$ cat src/rtl/activation_pipe.sv
// activation_pipe: three-stage fixed-point activation unit.
// Per-sample modes: logsig, tansig (2*sig(2x)-1), purelin and relu.
// The sigmoid is a power-of-two-slope piecewise-linear curve built only from
// shifts and adds. A tag sideband travels with each sample. All stages advance
// together whenever the output register is empty or being drained.
module activation_pipe #(
  parameter int DATA_WIDTH = 16,
  parameter int FRAC_BITS  = 10,
  parameter int TAG_WIDTH  = 8
) (
  input  logic                  clk,
  input  logic                  rst,
  input  logic                  in_valid,
  output logic                  in_ready,
  input  logic [DATA_WIDTH-1:0] in_data,
  input  logic [1:0]            in_mode,
  input  logic [TAG_WIDTH-1:0]  in_tag,
  output logic                  out_valid,
  input  logic                  out_ready,
  output logic [DATA_WIDTH-1:0] out_data,
  output logic [TAG_WIDTH-1:0]  out_tag,
  output logic                  out_sat
);

  localparam logic [1:0] MODE_LOGSIG  = 2'd0;
  localparam logic [1:0] MODE_TANSIG  = 2'd1;
  localparam logic [1:0] MODE_PURELIN = 2'd2;

  localparam int ONE = 1 << FRAC_BITS;

  localparam logic [DATA_WIDTH-1:0] MAX_VAL = {1'b0, {(DATA_WIDTH-1){1'b1}}};
  localparam logic [DATA_WIDTH-1:0] MIN_VAL = {1'b1, {(DATA_WIDTH-1){1'b0}}};

  // Segment breakpoints and offsets, rounded to FRAC_BITS.
  localparam logic [DATA_WIDTH-1:0] ONE_U   = DATA_WIDTH'(ONE);
  localparam logic [DATA_WIDTH-1:0] BRK_HI  = DATA_WIDTH'(5 * ONE);
  localparam logic [DATA_WIDTH-1:0] BRK_MID = DATA_WIDTH'((19 * ONE + 4) / 8);
  localparam logic [DATA_WIDTH-1:0] OFS_HI  = DATA_WIDTH'((27 * ONE + 16) / 32);
  localparam logic [DATA_WIDTH-1:0] OFS_MID = DATA_WIDTH'((5 * ONE + 4) / 8);
  localparam logic [DATA_WIDTH-1:0] OFS_LO  = DATA_WIDTH'((ONE + 1) / 2);

  logic adv;

  // Stage 1 registers
  logic                  vld1_reg;
  logic [DATA_WIDTH-1:0] x1_reg;
  logic [DATA_WIDTH-1:0] a1_reg;
  logic                  s1_reg;
  logic                  sat1_reg;
  logic [1:0]            mode1_reg;
  logic [TAG_WIDTH-1:0]  tag1_reg;

  // Stage 2 registers
  logic                  vld2_reg;
  logic [DATA_WIDTH-1:0] x2_reg;
  logic [DATA_WIDTH-1:0] p2_reg;
  logic                  s2_reg;
  logic                  sat2_reg;
  logic [1:0]            mode2_reg;
  logic [TAG_WIDTH-1:0]  tag2_reg;

  // Stage 3 (output) registers
  logic                  out_valid_reg;
  logic [DATA_WIDTH-1:0] out_data_reg;
  logic [TAG_WIDTH-1:0]  out_tag_reg;
  logic                  out_sat_reg;

  // Combinational next-state values
  logic [DATA_WIDTH:0]   dbl_next;
  logic [DATA_WIDTH-1:0] z1_next;
  logic [DATA_WIDTH-1:0] a1_next;
  logic                  sat1_next;
  logic [DATA_WIDTH-1:0] p2_next;
  logic                  sat2_next;
  logic [DATA_WIDTH-1:0] sig3_next;
  logic [DATA_WIDTH+1:0] tan3_wide;
  logic [DATA_WIDTH-1:0] out_data_next;
  logic                  out_sat_next;

  assign adv       = out_ready | ~out_valid_reg;
  assign in_ready  = adv;
  assign out_valid = out_valid_reg;
  assign out_data  = out_data_reg;
  assign out_tag   = out_tag_reg;
  assign out_sat   = out_sat_reg;

  // Stage 1: optional saturating doubling for tansig, then magnitude and sign.
  assign dbl_next = {in_data, 1'b0};
  always_comb begin
    z1_next   = in_data;
    sat1_next = 1'b0;
    if (in_mode == MODE_TANSIG) begin
      if (dbl_next[DATA_WIDTH] != dbl_next[DATA_WIDTH-1]) begin
        z1_next   = dbl_next[DATA_WIDTH] ? MIN_VAL : MAX_VAL;
        sat1_next = 1'b1;
      end else begin
        z1_next = dbl_next[DATA_WIDTH-1:0];
      end
    end
    if (z1_next == MIN_VAL) begin
      a1_next = MAX_VAL;
    end else if (z1_next[DATA_WIDTH-1]) begin
      a1_next = -z1_next;
    end else begin
      a1_next = z1_next;
    end
  end

  // Stage 2: piecewise-linear sigmoid on the magnitude; breakpoints go upward.
  always_comb begin
    sat2_next = sat1_reg;
    if (a1_reg >= BRK_HI) begin
      p2_next   = ONE_U;
      sat2_next = 1'b1;
    end else if (a1_reg >= BRK_MID) begin
      p2_next = (a1_reg >> 5) + OFS_HI;
    end else if (a1_reg >= ONE_U) begin
      p2_next = (a1_reg >> 3) + OFS_MID;
    end else begin
      p2_next = (a1_reg >> 2) + OFS_LO;
    end
  end

  // Stage 3: mirror for negative inputs, then select the requested activation.
  assign sig3_next = s2_reg ? (ONE_U - p2_reg) : p2_reg;
  assign tan3_wide = {1'b0, sig3_next, 1'b0} - {2'b00, ONE_U};
  always_comb begin
    out_data_next = sig3_next;
    out_sat_next  = sat2_reg;
    case (mode2_reg)
      MODE_LOGSIG: begin
        out_data_next = sig3_next;
      end
      MODE_TANSIG: begin
        out_data_next = tan3_wide[DATA_WIDTH-1:0];
      end
      MODE_PURELIN: begin
        out_data_next = x2_reg;
        out_sat_next  = 1'b0;
      end
      default: begin
        out_data_next = x2_reg[DATA_WIDTH-1] ? '0 : x2_reg;
        out_sat_next  = 1'b0;
      end
    endcase
  end

  // Valid chain and output register: cleared by reset, held when stalled.
  always_ff @(posedge clk) begin
    if (rst) begin
      vld1_reg      <= 1'b0;
      vld2_reg      <= 1'b0;
      out_valid_reg <= 1'b0;
      out_data_reg  <= '0;
      out_tag_reg   <= '0;
      out_sat_reg   <= 1'b0;
    end else if (adv) begin
      vld1_reg      <= in_valid;
      vld2_reg      <= vld1_reg;
      out_valid_reg <= vld2_reg;
      out_data_reg  <= out_data_next;
      out_tag_reg   <= tag2_reg;
      out_sat_reg   <= out_sat_next;
    end
  end

  // Internal datapath registers: contents only matter where the valid bit is set.
  always_ff @(posedge clk) begin
    if (adv) begin
      x1_reg    <= in_data;
      a1_reg    <= a1_next;
      s1_reg    <= z1_next[DATA_WIDTH-1];
      sat1_reg  <= sat1_next;
      mode1_reg <= in_mode;
      tag1_reg  <= in_tag;
      x2_reg    <= x1_reg;
      p2_reg    <= p2_next;
      s2_reg    <= s1_reg;
      sat2_reg  <= sat2_next;
      mode2_reg <= mode1_reg;
      tag2_reg  <= tag1_reg;
    end
  end

endmodule

$ cat config.mk
export PLATFORM = asap7
export DESIGN_NAME = activation_pipe
export DESIGN_NICKNAME = d
export VERILOG_FILES = /design/src/rtl/activation_pipe.sv
export SDC_FILE = /design/constraint.sdc
export NUM_CORES = 1
export LEC_CHECK = 0
export BUFFER_PORTS_ARGS = -buffer_cell BUFx4_ASAP7_75t_R
export CORE_MARGIN = 0.75
export CORE_UTILIZATION = 40
export CORNER = WC
export DETAILED_ROUTE_END_ITERATION = 10
export GPL_TIMING_DRIVEN = 0
export PLACE_DENSITY = 0.55
export SKIP_CTS_REPAIR_TIMING = 1
export SYNTH_ARGS = -nofsm -noshare
export SYNTH_HDL_FRONTEND = slang
export SYNTH_SLANG_ARGS = --single-unit
$ cat constraint.sdc
# times in ps, capacitances in fF
create_clock -name clk -period 635 [get_ports clk]
set_input_delay 63.5 -clock clk [delete_from_list [all_inputs] [get_ports clk]]
set_output_delay 63.5 -clock clk [all_outputs]
set_load 5 [all_outputs]
$ cat asap7_excerpts/config.mk
# Some lines of asap7/config.mk
# A value set with ?= is a default, which the design's own settings replace.
export DONT_USE_CELLS          = *x1p*_ASAP7* *xp*_ASAP7*
export DONT_USE_CELLS          += SDF* ICG*
export IO_PLACER_H             ?= M4
export IO_PLACER_V             ?= M5
export PLACE_DENSITY ?= 0.60
export MIN_ROUTING_LAYER       ?= M2
export MIN_CLK_ROUTING_LAYER   ?= M4
export MAX_ROUTING_LAYER       ?= M7
$ cat asap7_excerpts/tech.lef
# Some lines of asap7/lef/asap7_tech_1x_201209.lef
LAYER M2
  TYPE ROUTING ;
  DIRECTION HORIZONTAL ;
  WIDTH 0.018 ;
  PITCH 0.045 0.036 ;
END M2
LAYER M3
  TYPE ROUTING ;
  DIRECTION VERTICAL ;
  PITCH 0.036 ;
  WIDTH 0.018 ;
END M3
LAYER M4
  TYPE ROUTING ;
  DIRECTION HORIZONTAL ;
  PITCH 0.048 ;
  WIDTH 0.024 ;
END M4
LAYER M5
  TYPE ROUTING ;
  DIRECTION VERTICAL ;
  PITCH 0.048 ;
  WIDTH 0.024 ;
END M5
LAYER M6
  TYPE ROUTING ;
  DIRECTION HORIZONTAL ;
  PITCH 0.064 ;
  WIDTH 0.032 ;
END M6
LAYER M7
  TYPE ROUTING ;
  DIRECTION VERTICAL ;
  PITCH 0.064 ;
  WIDTH 0.032 ;
  TYPE ROUTING ;
  DIRECTION VERTICAL ;
END M7
# Some lines of asap7/lef/asap7sc7p5t_28_R_1x_220121a.lef
SITE asap7sc7p5t
  CLASS CORE ;
  SIZE 0.054 BY 0.270 ;
END asap7sc7p5t
$ cat asap7_excerpts/setRC.tcl
# Some lines of asap7/setRC.tcl
# kohm/um and fF/um, for estimates until the routed wires are extracted.
set_layer_rc -layer M2 -resistance 4.62311E-02 -capacitance 1.84542E-01
set_layer_rc -layer M3 -resistance 3.63251E-02 -capacitance 1.53955E-01
set_layer_rc -layer M4 -resistance 2.03083E-02 -capacitance 1.89434E-01
set_layer_rc -layer M5 -resistance 1.93005E-02 -capacitance 1.71593E-01
set_layer_rc -layer M6 -resistance 1.18619E-02 -capacitance 1.76146E-01
set_layer_rc -layer M7 -resistance 1.25311E-02 -capacitance 1.47030E-01
set_wire_rc -signal -resistance 3.23151E-02 -capacitance 1.73323E-01
set_wire_rc -clock -resistance 5.13971E-02 -capacitance 1.44549E-01
$ cat asap7_excerpts/cells.lib
/* Excerpt of the cell library that the flow read, with its values unchanged. Cells: for some kinds
   of gate, the type with the most total area after synthesis (run 1). Some cells of the worst setup
   path after synthesis (run 1) are included. Delay tables are given for some arcs of that path, cut
   to the rows and columns near its slews and loads. Where several tables fit an arc's edges, the
   slowest sets its delay; tables that set no delay on this path are left out. The other tables are
   samples, cut to their first index points. Units and nominal conditions, the same in each file,
   are given once. Everything else is left out. */
/* asap7/lib/NLDM/asap7sc7p5t_AO_RVT_SS_nldm_211120.lib.gz */
library (asap7sc7p5t_AO_RVT_SS_nldm_211120) {
  delay_model : table_lookup;
  capacitive_load_unit (1,ff);
  leakage_power_unit : "1pW";
  time_unit : "1ps";
  voltage_unit : "1V";
  input_threshold_pct_fall : 50;
  input_threshold_pct_rise : 50;
  nom_temperature : 100;
  nom_voltage : 0.63;
  output_threshold_pct_fall : 50;
  output_threshold_pct_rise : 50;
  slew_lower_threshold_pct_fall : 10;
  slew_lower_threshold_pct_rise : 10;
  slew_upper_threshold_pct_fall : 90;
  slew_upper_threshold_pct_rise : 90;
  operating_conditions (PVT_0P63V_100C) {
    process : 1;
    temperature : 100;
    voltage : 0.63;
  }
  lu_table_template (delay_template_7x7_x1) {
    variable_1 : input_net_transition;
    variable_2 : total_output_net_capacitance;
  }
  power_lut_template (power_template_7x7_x1) {
    variable_1 : input_transition_time;
    variable_2 : total_output_net_capacitance;
  }
  cell (AO21x1_ASAP7_75t_R) {
    area : 0.08748;
    leakage_power () {
      value : 1595.57;
    }
    pin (Y) {
      direction : output;
      function : "(A1 * A2) + (B)";
      max_capacitance : 46.08;
      internal_power () {
        related_pin : "B";
        when : "(!A1 * !A2)";
        rise_power (power_template_7x7_x1) {
          index_1 ("5, 10");
          index_2 ("0.72, 1.44");
          values ( \
            "0.0825674, 0.085276", \
            "0.0801757, 0.0829891" \
          );
        }
      }
    }
    pin (A1) {
      direction : input;
      capacitance : 0.514506;
    }
    pin (A2) {
      direction : input;
      capacitance : 0.528252;
    }
    pin (B) {
      direction : input;
      capacitance : 0.529141;
    }
  }
  cell (AO21x2_ASAP7_75t_R) {
    area : 0.10206;
    pin (Y) {
      direction : output;
      function : "(A1 * A2) + (B)";
      max_capacitance : 92.16;
      timing () {
        related_pin : "A2";
        timing_sense : positive_unate;
        timing_type : combinational;
        cell_fall (delay_template_7x7_x1) {
          index_1 ("5, 10, 20");
          index_2 ("1.44, 2.88");
          values ( \
            "35.9071, 41.2152", \
            "37.0867, 42.363", \
            "39.8211, 45.1128" \
          );
        }
      }
    }
    pin (A1) {
      direction : input;
      capacitance : 0.514953;
    }
    pin (A2) {
      direction : input;
      capacitance : 0.529686;
    }
    pin (B) {
      direction : input;
      capacitance : 0.530288;
    }
  }
}
/* asap7/lib/NLDM/asap7sc7p5t_INVBUF_RVT_SS_nldm_220122.lib.gz */
library (asap7sc7p5t_INVBUF_RVT_SS_nldm_211120) {
  lu_table_template (delay_template_7x7_x1) {
    variable_1 : input_net_transition;
    variable_2 : total_output_net_capacitance;
  }
  cell (BUFx2_ASAP7_75t_R) {
    area : 0.0729;
    leakage_power () {
      value : 1885.9;
    }
    pin (Y) {
      direction : output;
      function : "A";
      max_capacitance : 92.16;
    }
    pin (A) {
      direction : input;
      capacitance : 0.5065;
    }
  }
  cell (BUFx3_ASAP7_75t_R) {
    area : 0.08748;
    pin (Y) {
      direction : output;
      function : "A";
      max_capacitance : 92.16;
      timing () {
        related_pin : "A";
        timing_sense : positive_unate;
        timing_type : combinational;
        cell_rise (delay_template_7x7_x1) {
          index_1 ("10, 20, 40");
          index_2 ("1.44, 2.88");
          values ( \
            "23.3848, 27.1437", \
            "27.1431, 30.8771", \
            "33.8486, 37.6256" \
          );
        }
      }
    }
    pin (A) {
      direction : input;
      capacitance : 0.587707;
    }
  }
}
/* asap7/lib/NLDM/asap7sc7p5t_OA_RVT_SS_nldm_211120.lib.gz */
library (asap7sc7p5t_OA_RVT_SS_nldm_211120) {
  lu_table_template (delay_template_7x7_x1) {
    variable_1 : input_net_transition;
    variable_2 : total_output_net_capacitance;
  }
  cell (OA21x2_ASAP7_75t_R) {
    area : 0.10206;
    leakage_power () {
      value : 2495.68;
    }
    pin (Y) {
      direction : output;
      function : "(A1 * B) + (A2 * B)";
      max_capacitance : 92.16;
    }
    pin (A1) {
      direction : input;
      capacitance : 0.513005;
    }
    pin (A2) {
      direction : input;
      capacitance : 0.542924;
    }
    pin (B) {
      direction : input;
      capacitance : 0.531608;
    }
  }
  cell (OAI21x1_ASAP7_75t_R) {
    area : 0.11664;
    pin (Y) {
      direction : output;
      function : "(!A1 * !A2) + (!B)";
      max_capacitance : 46.08;
      timing () {
        related_pin : "A1";
        timing_sense : negative_unate;
        timing_type : combinational;
        cell_rise (delay_template_7x7_x1) {
          index_1 ("10, 20, 40");
          index_2 ("0.72, 1.44");
          values ( \
            "16.5229, 21.1769", \
            "19.5484, 24.2141", \
            "24.8917, 30.4295" \
          );
        }
      }
    }
    pin (A1) {
      direction : input;
      capacitance : 1.02824;
    }
    pin (A2) {
      direction : input;
      capacitance : 0.874367;
    }
    pin (B) {
      direction : input;
      capacitance : 1.16756;
    }
  }
}
/* asap7/lib/NLDM/asap7sc7p5t_SEQ_RVT_SS_nldm_220123.lib */
library (asap7sc7p5t_SEQ_RVT_SS_nldm_220123) {
  power_lut_template (passive_power_template_7x1) {
    variable_1 : input_transition_time;
  }
  cell (DFFHQNx1_ASAP7_75t_R) {
    area : 0.2916;
    leakage_power () {
      value : 3148.24;
    }
    pin (QN) {
      direction : output;
      function : "IQN";
      max_capacitance : 46.08;
    }
    pin (CLK) {
      direction : input;
      capacitance : 0.446638;
      internal_power () {
        when : "(!D * !QN)";
        fall_power (passive_power_template_7x1) {
          index_1 ("5, 10");
          values ( \
            "0.451302, 0.449199" \
          );
        }
      }
    }
    pin (D) {
      direction : input;
      capacitance : 0.524726;
    }
    ff (IQN,IQNN) {
      clocked_on : "CLK";
      next_state : "!D";
    }
  }
}
/* asap7/lib/NLDM/asap7sc7p5t_SIMPLE_RVT_SS_nldm_211120.lib.gz */
library (asap7sc7p5t_SIMPLE_RVT_SS_nldm_211120) {
  lu_table_template (delay_template_7x7_x1) {
    variable_1 : input_net_transition;
    variable_2 : total_output_net_capacitance;
  }
  cell (MAJx2_ASAP7_75t_R) {
    area : 0.13122;
    pin (Y) {
      direction : output;
      function : "(A * B) + (A * C) + (B * C)";
      max_capacitance : 92.16;
      timing () {
        related_pin : "B";
        timing_sense : positive_unate;
        timing_type : combinational;
        when : "(A * !C)";
        cell_fall (delay_template_7x7_x1) {
          index_1 ("20, 40, 80");
          index_2 ("1.44, 2.88");
          values ( \
            "47.5183, 52.9743", \
            "53.4708, 59.0112", \
            "64.5474, 70.1343" \
          );
        }
      }
    }
    pin (A) {
      direction : input;
      capacitance : 0.55588;
    }
    pin (B) {
      direction : input;
      capacitance : 1.04623;
    }
    pin (C) {
      direction : input;
      capacitance : 0.882621;
    }
  }
  cell (OR4x1_ASAP7_75t_R) {
    area : 0.10206;
    pin (Y) {
      direction : output;
      function : "(A) + (B) + (C) + (D)";
      max_capacitance : 46.08;
      timing () {
        related_pin : "C";
        timing_sense : positive_unate;
        timing_type : combinational;
        cell_fall (delay_template_7x7_x1) {
          index_1 ("20, 40");
          index_2 ("0.72, 1.44, 2.88");
          values ( \
            "58.7006, 65.0076, 75.1061", \
            "62.1578, 68.4598, 78.5703" \
          );
        }
      }
    }
    pin (A) {
      direction : input;
      capacitance : 0.553988;
    }
    pin (B) {
      direction : input;
      capacitance : 0.50988;
    }
    pin (C) {
      direction : input;
      capacitance : 0.505853;
    }
    pin (D) {
      direction : input;
      capacitance : 0.524946;
    }
  }
  cell (XNOR2x2_ASAP7_75t_R) {
    area : 0.16038;
    leakage_power () {
      value : 3279.96;
    }
    pin (Y) {
      direction : output;
      function : "(A * B) + (!A * !B)";
      max_capacitance : 92.16;
    }
    pin (A) {
      direction : input;
      capacitance : 0.902191;
    }
    pin (B) {
      direction : input;
      capacitance : 0.858791;
    }
  }
}
Word level (Yosys, flattened, before mapping)

Cells that the tools add are included.
W data, S select, Z words.

Register bits: 116
Input port bits: 30
Output and inout port bits: 27
Logic and storage cells: 50

Add/sub/neg operators: 6
$lt $le $gt $ge: 3
Equal/unequal tests: 5
Mux-type cells: 11
Bitwise gates (word level): 3
Reduce and logical (&&, ||, !) cells: 3

Operators by type and width:

| cell                     | number |
|---|---|
| $mux W16                 | 4 |
| $mux W15                 | 4 |
| $pmux W16 S3             | 1 |
| $eq A16 B16 Y1 const B   | 1 |
| $ge A16 B11 Y1 const B   | 1 |
| $ge A16 B12 Y1 const B   | 1 |
| $ge A16 B13 Y1 const B   | 1 |
| $neg A16 Y16             | 1 |
| $sub A11 B16 Y16 const A | 1 |
| $sub A16 B11 Y16 const B | 1 |
| $add A14 B10 Y15 const B | 1 |
| $add A13 B10 Y14 const B | 1 |
| $add A11 B10 Y12 const B | 1 |
| $eq A2 B1 Y1 const B     | 2 |
| $reduce_or A2 Y1         | 2 |
| $eq A2 B2 Y1 const B     | 1 |
| $logic_not A2 Y1         | 1 |
| $mux W1                  | 2 |
| $not A1 Y1               | 2 |
| $ne A1 B1 Y1             | 1 |
| $or A1 B1 Y1             | 1 |

Logic depth before layout (Yosys ltp)

Gate-level depths: netlist (run 1).

Depth after elaboration: 5
Depth in mapped cells: 11

Least setup slack after synthesis (run 1)

Ideal clock, no wire load.

Path type: in2reg
From: input in_data[14]
To: register a1_reg[14]
Setup time: 27.3 ps
Data arrival time: 452.9 ps
Data required time: 607.7 ps
Setup slack: 154.8 ps
Stages: 10
Cells stage by stage: BUFx3 -> MAJx2 -> AO21x2 -> OR4x1 -> BUFx6f -> OR4x1 -> BUFx6f -> OAI21x1 -> AO32x1 -> BUFx3

Word-level cells in the longest chain between the ends: 5
Elaborated cells between the ends (all ways): 6

RTL lines:

| item                   | RTL line | text |
|---|---|---|
| start: declaration     | 15       | `input logic [DATA_WIDTH-1:0] in_data,` |
| $ne A1 B1 Y1           | 93       | `if (dbl_next[DATA_WIDTH] != dbl_next[DATA_WIDTH-1]) begin` |
| $mux W16               | 93       |  |
| $mux W16 *             | 92       | `if (in_mode == MODE_TANSIG) begin` |
| $neg A16 Y16           | 103      | `a1_next = -z1_next;` |
| $mux W15               | 102      | `end else if (z1_next[DATA_WIDTH-1]) begin` |
| end signal: assignment | 171      | `a1_reg <= a1_next;` |
| end: declaration       | 47       | `logic [DATA_WIDTH-1:0] a1_reg;` |

Mark *: on every way between the ends. The rest lies on a longest branch, timed or not.
A chain may end at the register's enable or synchronous reset.

Final worst setup path (run 1)

From: register out_valid_reg (netlist: out_valid)
To: output in_ready

Word-level cells in the longest chain between the ends: 2

RTL lines:

| item                     | RTL line | text |
|---|---|---|
| start: declaration       | 63       | `logic out_valid_reg;` |
| start signal: assignment | 160      | `out_valid_reg <= vld2_reg;` |
| $not A1 Y1               | 80       | `assign adv = out_ready \| ~out_valid_reg;` |
| $or A1 B1 Y1             | 80       |  |
| end: declaration         | 14       | `output logic in_ready,` |

Every way passes these cells.

The excerpt's cells in the synthesized netlist (run 1)

Cells by type:

| cell                          | number | area (um2) |
|---|---|---|
| DFFHQNx1                      | 111    | 32.368 |
| AO21x1                        | 58     | 5.074 |
| BUFx2                         | 59     | 4.301 |
| OA21x2                        | 36     | 3.674 |
| XNOR2x2                       | 21     | 3.368 |
| OAI21x1                       | 16     | 1.866 |
| MAJx2                         | 9      | 1.181 |
| OR4x1                         | 4      | 0.408 |
| BUFx3                         | 3      | 0.262 |
| AO21x2                        | 1      | 0.102 |
| types not in the excerpt (28) | 306    | 31.989 |
| total                         | 624    | 84.593 |

Cell delays on the worst setup path before layout (run 1)

Ideal clock, no wire load.

Path type: in2reg
Arrival at the input port: 63.5 ps

Arc by arc:

| cell    | timing arc | edges      | input transition (ps) | load capacitance (fF) | cell delay (ps) |
|---|---|---|---|---|---|
| BUFx3   | A->Y       | fall->fall | 0.0                   | 5.29                  | 31.3 |
| MAJx2   | B->Y       | fall->fall | 25.0                  | 0.53                  | 45.5 |
| AO21x2  | A2->Y      | fall->fall | 14.5                  | 2.46                  | 42.1 |
| OR4x1   | C->Y       | fall->fall | 23.0                  | 1.12                  | 62.7 |
| BUFx6f  | A->Y       | fall->fall | 26.6                  | 6.75                  | 35.4 |
| OR4x1   | B->Y       | fall->fall | 18.8                  | 1.12                  | 59.5 |
| BUFx6f  | A->Y       | fall->fall | 26.6                  | 6.08                  | 34.8 |
| OAI21x1 | A1->Y      | fall->rise | 17.8                  | 0.43                  | 17.0 |
| AO32x1  | A3->Y      | rise->rise | 22.7                  | 0.59                  | 36.2 |
| BUFx3   | A->Y       | rise->rise | 20.0                  | 0.52                  | 24.8 |

Data arrival time: 452.9 ps
Data required time: 607.7 ps
Setup slack: 154.8 ps

==> impl_metrics.json, run 1 <==
{
  "synth_cells": 624,
  "final_util_pct": 47.2,
  "layout-drive-gt1-share_pct": 45.8,
  "clock_skew_ps": 9.39,
  "setup_viol": 0,
  "clock-sinks": 111,
  "outcome": "finished, final reports clean",
  "die_w_um": 16.0,
  "synthArstFlopShare_pct": 0,
  "maxCapViolations": 0,
  "synth_top_area_cell": "DFFHQNx1",
  "post_drt_wl_per_cell_um": 2.04,
  "r2r_slack_ps": 126,
  "combPwrFrac_pct": 30.2,
  "start_util_pct": 40.7,
  "synth_xor_area_share_pct": 5.69,
  "cp_max_fo": 19,
  "clock-root-buffer": "BUFx4",
  "cts_max_path_buffers": 2,
  "fin_ws_ps": 44.0,
  "yosysSeqAreaShare_pct": 38.3,
  "place_congestion": 0.546,
  "synth_warnings": 1,
  "synth-adder-area-share_pct": 1.40,
  "diodes": 0,
  "slew_headroom_pct": 60.3,
  "drt-pass1-iter-count": 4,
  "ctsHtreeMaxLevel": 3,
  "insertion_delay_ps": 102,
  "dp_hpwl_um": 1340,
  "arrival_ps": 527,
  "worstSetupPathType": "register to primary output",
  "layout_common_cells": "111 x DFFHQNx1, 81 x BUFx2, 62 x BUFx4, 58 x AO21x1, 44 x INVx1",
  "ys.flop_type": "DFFHQNx1",
  "avgSynthCellArea_um2": 0.136,
  "synthTopCellsByArea": "DFFHQNx1 38%, AO21x1 6.0%, BUFx2 5.1%, OA21x2 4.3%, AOI21x1 4.1%",
  "place_ws_ps": 44.2,
  "min_from": "rst",
  "p_sw_mw": 0.135,
  "avgViaCountPerCell": 6.90,
  "synth_top_area_share_pct": 38.3,
  "synth_comb_area_leader": "compound AO/OA/AOI/OAI gates",
  "synth_compound_area_share_pct": 31.0,
  "synth_cell_types": 38,
  "grt_pass1_vias": 5122,
  "cts_tree": "built",
  "busiest_layer": "M2",
  "tightest_slew_ps": 127,
  "r2r_end": "out_data[14]",
  "dieArea_um2": 257,
  "reg2regPathDepth": 9,
  "pwr-share-clk_pct": 24.4,
  "min_path_cells": 3,
  "placed_cell_area_um2": 93.1,
  "p_per_area_nw_per_um2": 4370,
  "cts_buffers": 9,
  "grt_max_degree": 23,
  "slowest_stage": "DFFHQNx1",
  "area_growth_syn_to_layout_pct": 15.9,
  "die_h_um": 16.0,
  "grtUsagem2_pct": 19.2,
  "crit_family": "buffers and inverters",
  "ant_nets": 0,
  "synth_nets": 654,
  "totalWireLength_um": 1680,
  "m3_usage_pct": 15.7,
  "required_ps": 572,
  "p_sw_share_pct": 31.6,
  "path_buf_inv": 4,
  "power.leakage_nw": 1190,
  "vias": 5669,
  "slowest_delay_ps": 109,
  "path_cells": "NOR2x2 -> INVx2 -> BUFx2 -> BUFx3 -> BUFx4",
  "holdCritPathClass": "input port to register",
  "synth_simple_gate_area_share_pct": 14.9,
  "clk_pin_slew_ps": 56,
  "ys_seq_elements": 111,
  "finalNetCount": 741,
  "layout_commonest_cell": "DFFHQNx1",
  "timing.rr.start": "p2_reg[0]",
  "numPortBuffers": 53,
  "io_pins": 57,
  "min_period_ps": 591,
  "fmax_mhz": 1690,
  "use_m4_pct": 2.14,
  "drt_iter0_markers": 129,
  "num_rows": 53,
  "start_kind": "register",
  "grt_pass1_wl_um": 2630,
  "cell_internal_pwr_mw": 0.291,
  "grt.total_usage_pct": 7.99,
  "synthesis.area_um2": 84.6,
  "drc": 0,
  "core_area_um2": 208,
  "seqPwrFrac_pct": 45.4,
  "rsz0062_at_grt": "no",
  "grt_overflow": 0,
  "peakVddDrop_mv": 1.29,
  "endpoint_kind": "primary output",
  "finalHoldViolations": 0,
  "hold_end": "out_valid",
  "fin_area_um2": 98.0,
  "drv_slew": 0,
  "period_share_pct": 93.1
}
==> power by group through the flow <==
stage	clock network (mW)	registers (mW)	logic [mW]
3_5_place_dp	0	0.201	0.127
5_1_grt	0.111	0.196	0.135
4_1_cts	0.106	0.194	0.128
3_3_place_gp	0	0.201	0.127
6_report	0.104	0.194	0.129
2_1_floorplan	0	0.199	0.104
==> cell type report <==
class,instances,area [um^2]
plain buffers,65,5.18
well taps,106,3.09
flip-flops and latches,111,32.4
clock inverters,6,1.81
clock buffers,10,1.36
repair buffers,77,7.16
multi-input cells,400,44.9
inverters,47,2.16
fillers,1033,110
==> routing by layer <==
layer  wire (um)  share of wire (%)  vias up
M1             -                  -     2329
M2           735                 44     3092
M3           827                 49      217
M4            88                5.2       31
M5            26                1.5        0
M6             0                  0        0
M7             0                  0        -
==> synthesized netlist by cell type (4+ instances only) <==
library cell	number
AOI211x1	5
AND2x2	32
XNOR2x2	21
OA211x2	28
AOI21x1	30
DFFHQNx1	111
OA222x2	10
AND4x1	5
AO221x1	13
XOR2x2	9
OA21x2	36
NAND2x1	28
BUFx2	59
OAI21x1	16
AOI22x1	6
AND3x1	8
OR2x2	9
OA31x2	8
MAJx2	9
AO21x1	58
NOR2x1	37
OR4x1	4
OR3x1	12
OAI22x1	6
INVx1	45
==> metrics by stage <==
step	power, mW	hold slack [ps]	setup TNS (ps)	cells
finish	0.428	8.67	0	822
detailed placement	0.328	79.6	0	783
floorplan	0.303	74.3	0	624
global route	0.442	2.71	0	822
CTS	0.428	-17.3	-83.2	799
global placement	0.327	78.4	0	783
==> cell families (layout without fill, tap and decap cells) <==
kind of cell | after synthesis | count (layout)
AOI/OAI and AO/OA | 222 | 222
xor gates and xnor gates | 30 | 30
and+or+nand+nor | 139 | 139
DFF | 111 | 111
buffers and inverters | 113 | 205
adders and majority gates | 9 | 9
==> how the worst max path moves through the flow <==
stage,start,end,slack [ps],cells past startpoint
final,out_valid,in_ready,44,5
after global routing,out_valid,in_ready,5,5
after CTS,out_valid,in_ready,-83,6
after detailed placement,out_valid,in_ready,44,6
after global placement,out_valid,in_ready,47,6
after floorplan,in_data[14],a1_reg[14],155,10
==> tightest hold or removal path, stage by stage <==
cell and delay, ps:
BUFx2 19, BUFx2 39, AOI21x1 18
Note: power is estimated with default switching activity, not from simulation.
==> inputs of run 2 (changes only) <==
==> constraint.sdc (replaced) <==
# times in ps, capacitances in fF
create_clock -name clk -period 760 [get_ports clk]
set_input_delay 76 -clock clk [delete_from_list [all_inputs] [get_ports clk]]
set_output_delay 76 -clock clk [all_outputs]
set_load 5 [all_outputs]
==> run 2 against run 1 <==
  * Sequential cell count did not move
  * Die area unchanged
  * Sequential share of layout area is 0.42 points higher
  * Core utilization down 0.60 points
  * Clock power is 16% lower
  * Combinational power is 17% lower
  * Sequential power shrank 16%
  * Via count decreased by 1.2%
  * Worst hold slack improved by 1.1 ps
  * Global-route usage did not move
  * Count of clock-buffer cells in the layout unchanged
  * Critical endpoint unchanged
==> impl_metrics.json, run 2 (same netlist as run 1, synthesis figures left out) <==
{
  "power.leakage_nw": 1170,
  "wl_m3_um": 820,
  "hold_ws_ps": 9.73,
  "p_sw_share_pct": 31.6,
  "drt-pass1-iter-count": 4,
  "cts_tree": "built",
  "dp_hpwl_um": 1340,
  "area_growth_syn_to_layout_pct": 14.4,
  "tightest_slew_ps": 143,
  "rsz0062_at_grt": "no",
  "seqCellArea_um2": 32.4,
  "holdCritPathClass": "input port to register",
  "start_util_pct": 40.7,
  "clk_pin_slew_ps": 57,
  "wl_m2_um": 739,
  "period_share_pct": 91.6,
  "cts_buffers": 9,
  "finalNetCount": 725,
  "post_drt_wl_per_cell_um": 2.07,
  "m4_wirelength_um": 83,
  "num_rows": 53,
  "stdcell_count": 806,
  "combPwrFrac_pct": 30.0,
  "grt_pass1_wl_um": 2630,
  "required_ps": 684,
  "cell_internal_pwr_mw": 0.243,
  "avgViaCountPerCell": 6.95,
  "outcome": "finished, final reports clean",
  "maxCapViolations": 0,
  "seqPwrFrac_pct": 45.6,
  "drv_slew": 0,
  "place_congestion": 0.546,
  "grt_max_degree": 23,
  "grt.total_usage_pct": 7.99,
  "layout_common_cells": "111 x DFFHQNx1, 66 x BUFx2, 62 x BUFx4, 58 x AO21x1, 44 x INVx1",
  "p_per_area_nw_per_um2": 3680,
  "clock_skew_ps": 9.66,
  "die_w_um": 16.0,
  "dieArea_um2": 257,
  "endpoint_kind": "primary output",
  "worstSetupPathType": "register to primary output",
  "totalWireLength_um": 1670,
  "drc": 0,
  "io_pins": 57,
  "multi_input_area_um2": 44.8,
  "peakVddDrop_mv": 1.08,
  "start_kind": "register",
  "pwr-share-clk_pct": 24.4,
  "arrival_ps": 621,
  "grt_pass1_vias": 5122,
  "grt_overflow": 0,
  "diodes": 0,
  "clock-sinks": 111,
  "cts_max_path_buffers": 2,
  "cp_max_fo": 10,
  "nFillCells": 1026,
  "dr.max_layer_used": "M5",
  "numPortBuffers": 53,
  "core_area_um2": 208,
  "fmax_mhz": 1440,
  "setup_viol": 0,
  "finalHoldViolations": 0,
  "placed_cells": 783,
  "ctsHtreeMaxLevel": 3,
  "insertion_delay_ps": 102,
  "layout_commonest_cell": "DFFHQNx1",
  "clock-root-buffer": "BUFx4",
  "setup_tns_ps": 0,
  "die_h_um": 16.0,
  "slew_headroom_pct": 55.2,
  "p_sw_mw": 0.113,
  "layout-drive-gt1-share_pct": 44.4,
  "drt_iter0_markers": 122,
  "min_period_ps": 697,
  "ant_nets": 0,
  "vias": 5600
}
-- run 2: cell types whose count changed in the layout (fill, tap and decap cells not counted) --
| cell | change |
|---|---|
| BUFx3 | -1 |
| NOR2x2 | -1 |
| NOR2x1 | +1 |
| BUFx2 | -15 |
-- run 2: routing by layer --
metal | up-vias | track usage [%]
M4 | 33 | 2.14
M7 | - | 0
M3 | 210 | 15.7
M6 | 0 | 0
M1 | 2297 | -
M5 | 0 | 1.71
M2 | 3060 | 19.2
-- run 2: cell type report --
class,count,share of cell area (%)
Buffer,66,5.41
Clock buffer,10,1.40
Clock inverter,6,1.87
Inverter,47,2.23
Multi-Input combinational cell,400,46.3
Sequential cell,111,33.4
Tap cell,106,3.19
Timing Repair Buffer,60,6.12
-- run 2: power groups by stage --
stage / clock, mW / sequential [mW] / combinational, mW
floorplan: 0 / 0.166 / 0.0874
global placement: 0 / 0.168 / 0.106
detailed placement: 0 / 0.168 / 0.107
CTS: 0.0884 / 0.163 / 0.107
global route: 0.0924 / 0.164 / 0.112
finish: 0.0871 / 0.162 / 0.107
-- run 2: critical path, stage by stage, from the launching register on --
cell and delay, ps:
DFFHQNx1 102, NOR2x1 72, INVx2 50, BUFx2 66, BUFx2 75, BUFx2 81
BUFx4 67
-- run 2: final timing paths --
check,from,end,slack [ps],cells past startpoint
hold / removal,in_tag[3],tag1_reg[3],10,2
setup / recovery,out_valid,in_ready,63,6
setup reg to reg,out_valid,mode2_reg[0],233,7
hold reg to reg,x1_reg[9],x2_reg[9],75,1
-- run 2: metrics by stage --
step | cell area [um^2] | power [mW] | util, % | setup slack [ps]
after floorplan | 84.6 | 0.253 | - | 267
after global placement | 93.1 | 0.274 | 44.8 | 150
after detailed placement | 93.1 | 0.275 | 44.8 | 145
after CTS | 96.3 | 0.358 | 46.3 | 29.3
after global routing | 96.8 | 0.368 | 46.6 | 24.7
final | 96.8 | 0.357 | 46.6 | 63.5
==> inputs of run 3 (changes only) <==
--- a/config.mk
+++ b/config.mk
@@ -9,8 +9,10 @@
 export CORE_MARGIN = 0.75
 export CORE_UTILIZATION = 40
 export CORNER = WC
+export CTS_CLUSTER_SIZE = 28
 export DETAILED_ROUTE_END_ITERATION = 10
 export GPL_TIMING_DRIVEN = 0
+export MAX_ROUTING_LAYER = M5
 export PLACE_DENSITY = 0.55
 export SKIP_CTS_REPAIR_TIMING = 1
 export SYNTH_ARGS = -nofsm -noshare
==> constraint.sdc (replaced) <==
# times in ps, capacitances in fF
create_clock -name clk -period 760 [get_ports clk]
set_input_delay 228 -clock clk [delete_from_list [all_inputs] [get_ports clk]]
set_output_delay 228 -clock clk [all_outputs]
set_load 5 [all_outputs]
==> run 3 against run 2 <==
  * Core utilization shrank 0.25 points
  * Fmax decreased by 3.8%
  * Worst hold slack better by 66 ps
  * Die area is the same
  * Global-route usage grew 2.4 points
  * Sequential power hardly changed
  * Combinational power about the same
  * Wire length shrank 1.0%
  * Total power is 0.17% lower
  * Clock power is essentially flat
  * Critical endpoint unchanged
  * Largest power group unchanged
==> impl_metrics.json, run 3 (same netlist as run 1, synthesis figures left out) <==
{
  "power.leakage_nw": 1170,
  "start_util_pct": 40.7,
  "maxCapViolations": 0,
  "nFillCells": 1029,
  "fmax_mhz": 1380,
  "layout_common_cells": "111 x DFFHQNx1, 62 x BUFx4, 58 x AO21x1, 56 x BUFx2, 44 x INVx1",
  "area_growth_syn_to_layout_pct": 13.8,
  "cts_max_path_buffers": 2,
  "slowest_delay_ps": 62,
  "core_area_um2": 208,
  "insertion_delay_ps": 102,
  "start_kind": "input port",
  "io_pins": 57,
  "required_ps": 532,
  "slowest_stage": "INVx2",
  "finalNetCount": 716,
  "ant_nets": 0,
  "hold_end": "x2_reg[11]",
  "arrival_ps": 496,
  "grt_overflow": 0,
  "cp_max_fo": 19,
  "outcome": "finished, final reports clean",
  "dieArea_um2": 257,
  "rsz0062_at_grt": "no",
  "power_mw": 0.356,
  "r2r_slack_ps": 250,
  "num_rows": 53,
  "cts_buffers": 9,
  "setup_viol": 0,
  "cts_tree": "built",
  "tightest_slew_ps": 127,
  "worstSetupPathDepth": 5,
  "finalHoldViolations": 0,
  "min_period_ps": 724,
  "timing.rr.start": "p2_reg[0]",
  "avgViaCountPerCell": 6.94,
  "r2r_end": "out_data[14]",
  "die_h_um": 16.0,
  "crit_top_cell": "BUFx4",
  "drv_slew": 0,
  "final_util_pct": 46.3,
  "holdCritPathClass": "register to register",
  "layout_commonest_cell": "DFFHQNx1",
  "peakVddDrop_mv": 1.07,
  "path_cells": "BUFx4 -> NOR2x2 -> INVx2 -> BUFx6f -> BUFx4",
  "grt_max_degree": 23,
  "numPortBuffers": 53,
  "clock-root-buffer": "BUFx4",
  "min_from": "x1_reg[11]",
  "die_w_um": 16.0,
  "path_buf_inv": 4,
  "grt.total_usage_pct": 10.4,
  "ctsHtreeMaxLevel": 3,
  "drt_iter0_markers": 132,
  "clk_pin_slew_ps": 55,
  "worstSetupPathType": "input port to primary output",
  "period_share_pct": 95.3,
  "grt_pass1_wl_um": 2640,
  "clock-sinks": 111,
  "grt_pass1_vias": 5105,
  "post_drt_wl_per_cell_um": 2.08,
  "layout-drive-gt1-share_pct": 43.8,
  "slew_headroom_pct": 60.3,
  "drt-pass1-iter-count": 4,
  "crit_family": "buffers and inverters",
  "totalWireLength_um": 1650,
  "vias": 5535,
  "drc": 0,
  "dp_hpwl_um": 1340,
  "min_path_cells": 1,
  "diodes": 0,
  "clock_skew_ps": 9.55,
  "endpoint_kind": "primary output",
  "place_congestion": 0.599,
  "p_per_area_nw_per_um2": 3700,
  "reg2regPathDepth": 9
}
==> run 3: per-layer routing <==
metal / wire [um] / vias up / GRT usage, % / part of all wire, %
M1: - / 2279 / - / -
M2: 750 / 3040 / 19.5 / 45
M3: 807 / 185 / 15.7 / 49
M4: 69 / 31 / 1.97 / 4.2
M5: 26 / 0 / 1.72 / 1.6
M6: 0 / 0 / - / 0
M7: 0 / - / - / 0
==> run 3: area by class of cell <==
type,count,area [um^2],area share [%]
Buffer,64,5.16,5.36
Clock buffer,10,1.36,1.41
Clock inverter,6,1.81,1.88
Inverter,47,2.16,2.24
Multi-Input combinational cell,400,44.9,46.7
Sequential cell,111,32.4,33.6
Tap cell,106,3.09,3.21
Timing Repair Buffer,53,5.41,5.62
==> run 3: worst max path at each step <==
stage,end,start,slack [ps]
final,in_ready,out_ready,36
after global routing,in_ready,out_ready,22
after CTS,in_ready,out_ready,-159
after detailed placement,in_ready,out_ready,-159
after global placement,in_ready,out_ready,-154
after floorplan,in_ready,out_ready,13
==> run 3: stage by stage <==
stage | instances | setup WS (ps) | hold WS, ps | TNS (ps) | cell area, um^2
2_1_floorplan | 624 | 13.0 | 74.3 | 0 | 84.6
3_3_place_gp | 783 | -154 | 78.4 | -154 | 93.1
6_report | 797 | 35.8 | 75.5 | 0 | 96.3
5_1_grt | 797 | 21.7 | 75.5 | 0 | 96.3
3_5_place_dp | 783 | -159 | 79.6 | -159 | 93.1
4_1_cts | 799 | -159 | 74.9 | -159 | 96.3
==> run 3: power breakdown <==
part / leakage [nW] / internal (mW) / switching, mW / total [mW]
clock: 40.7 / 0.0339 / 0.0530 / 0.0870
sequential: 331 / 0.152 / 0.0104 / 0.163
combinational: 796 / 0.0566 / 0.0491 / 0.106
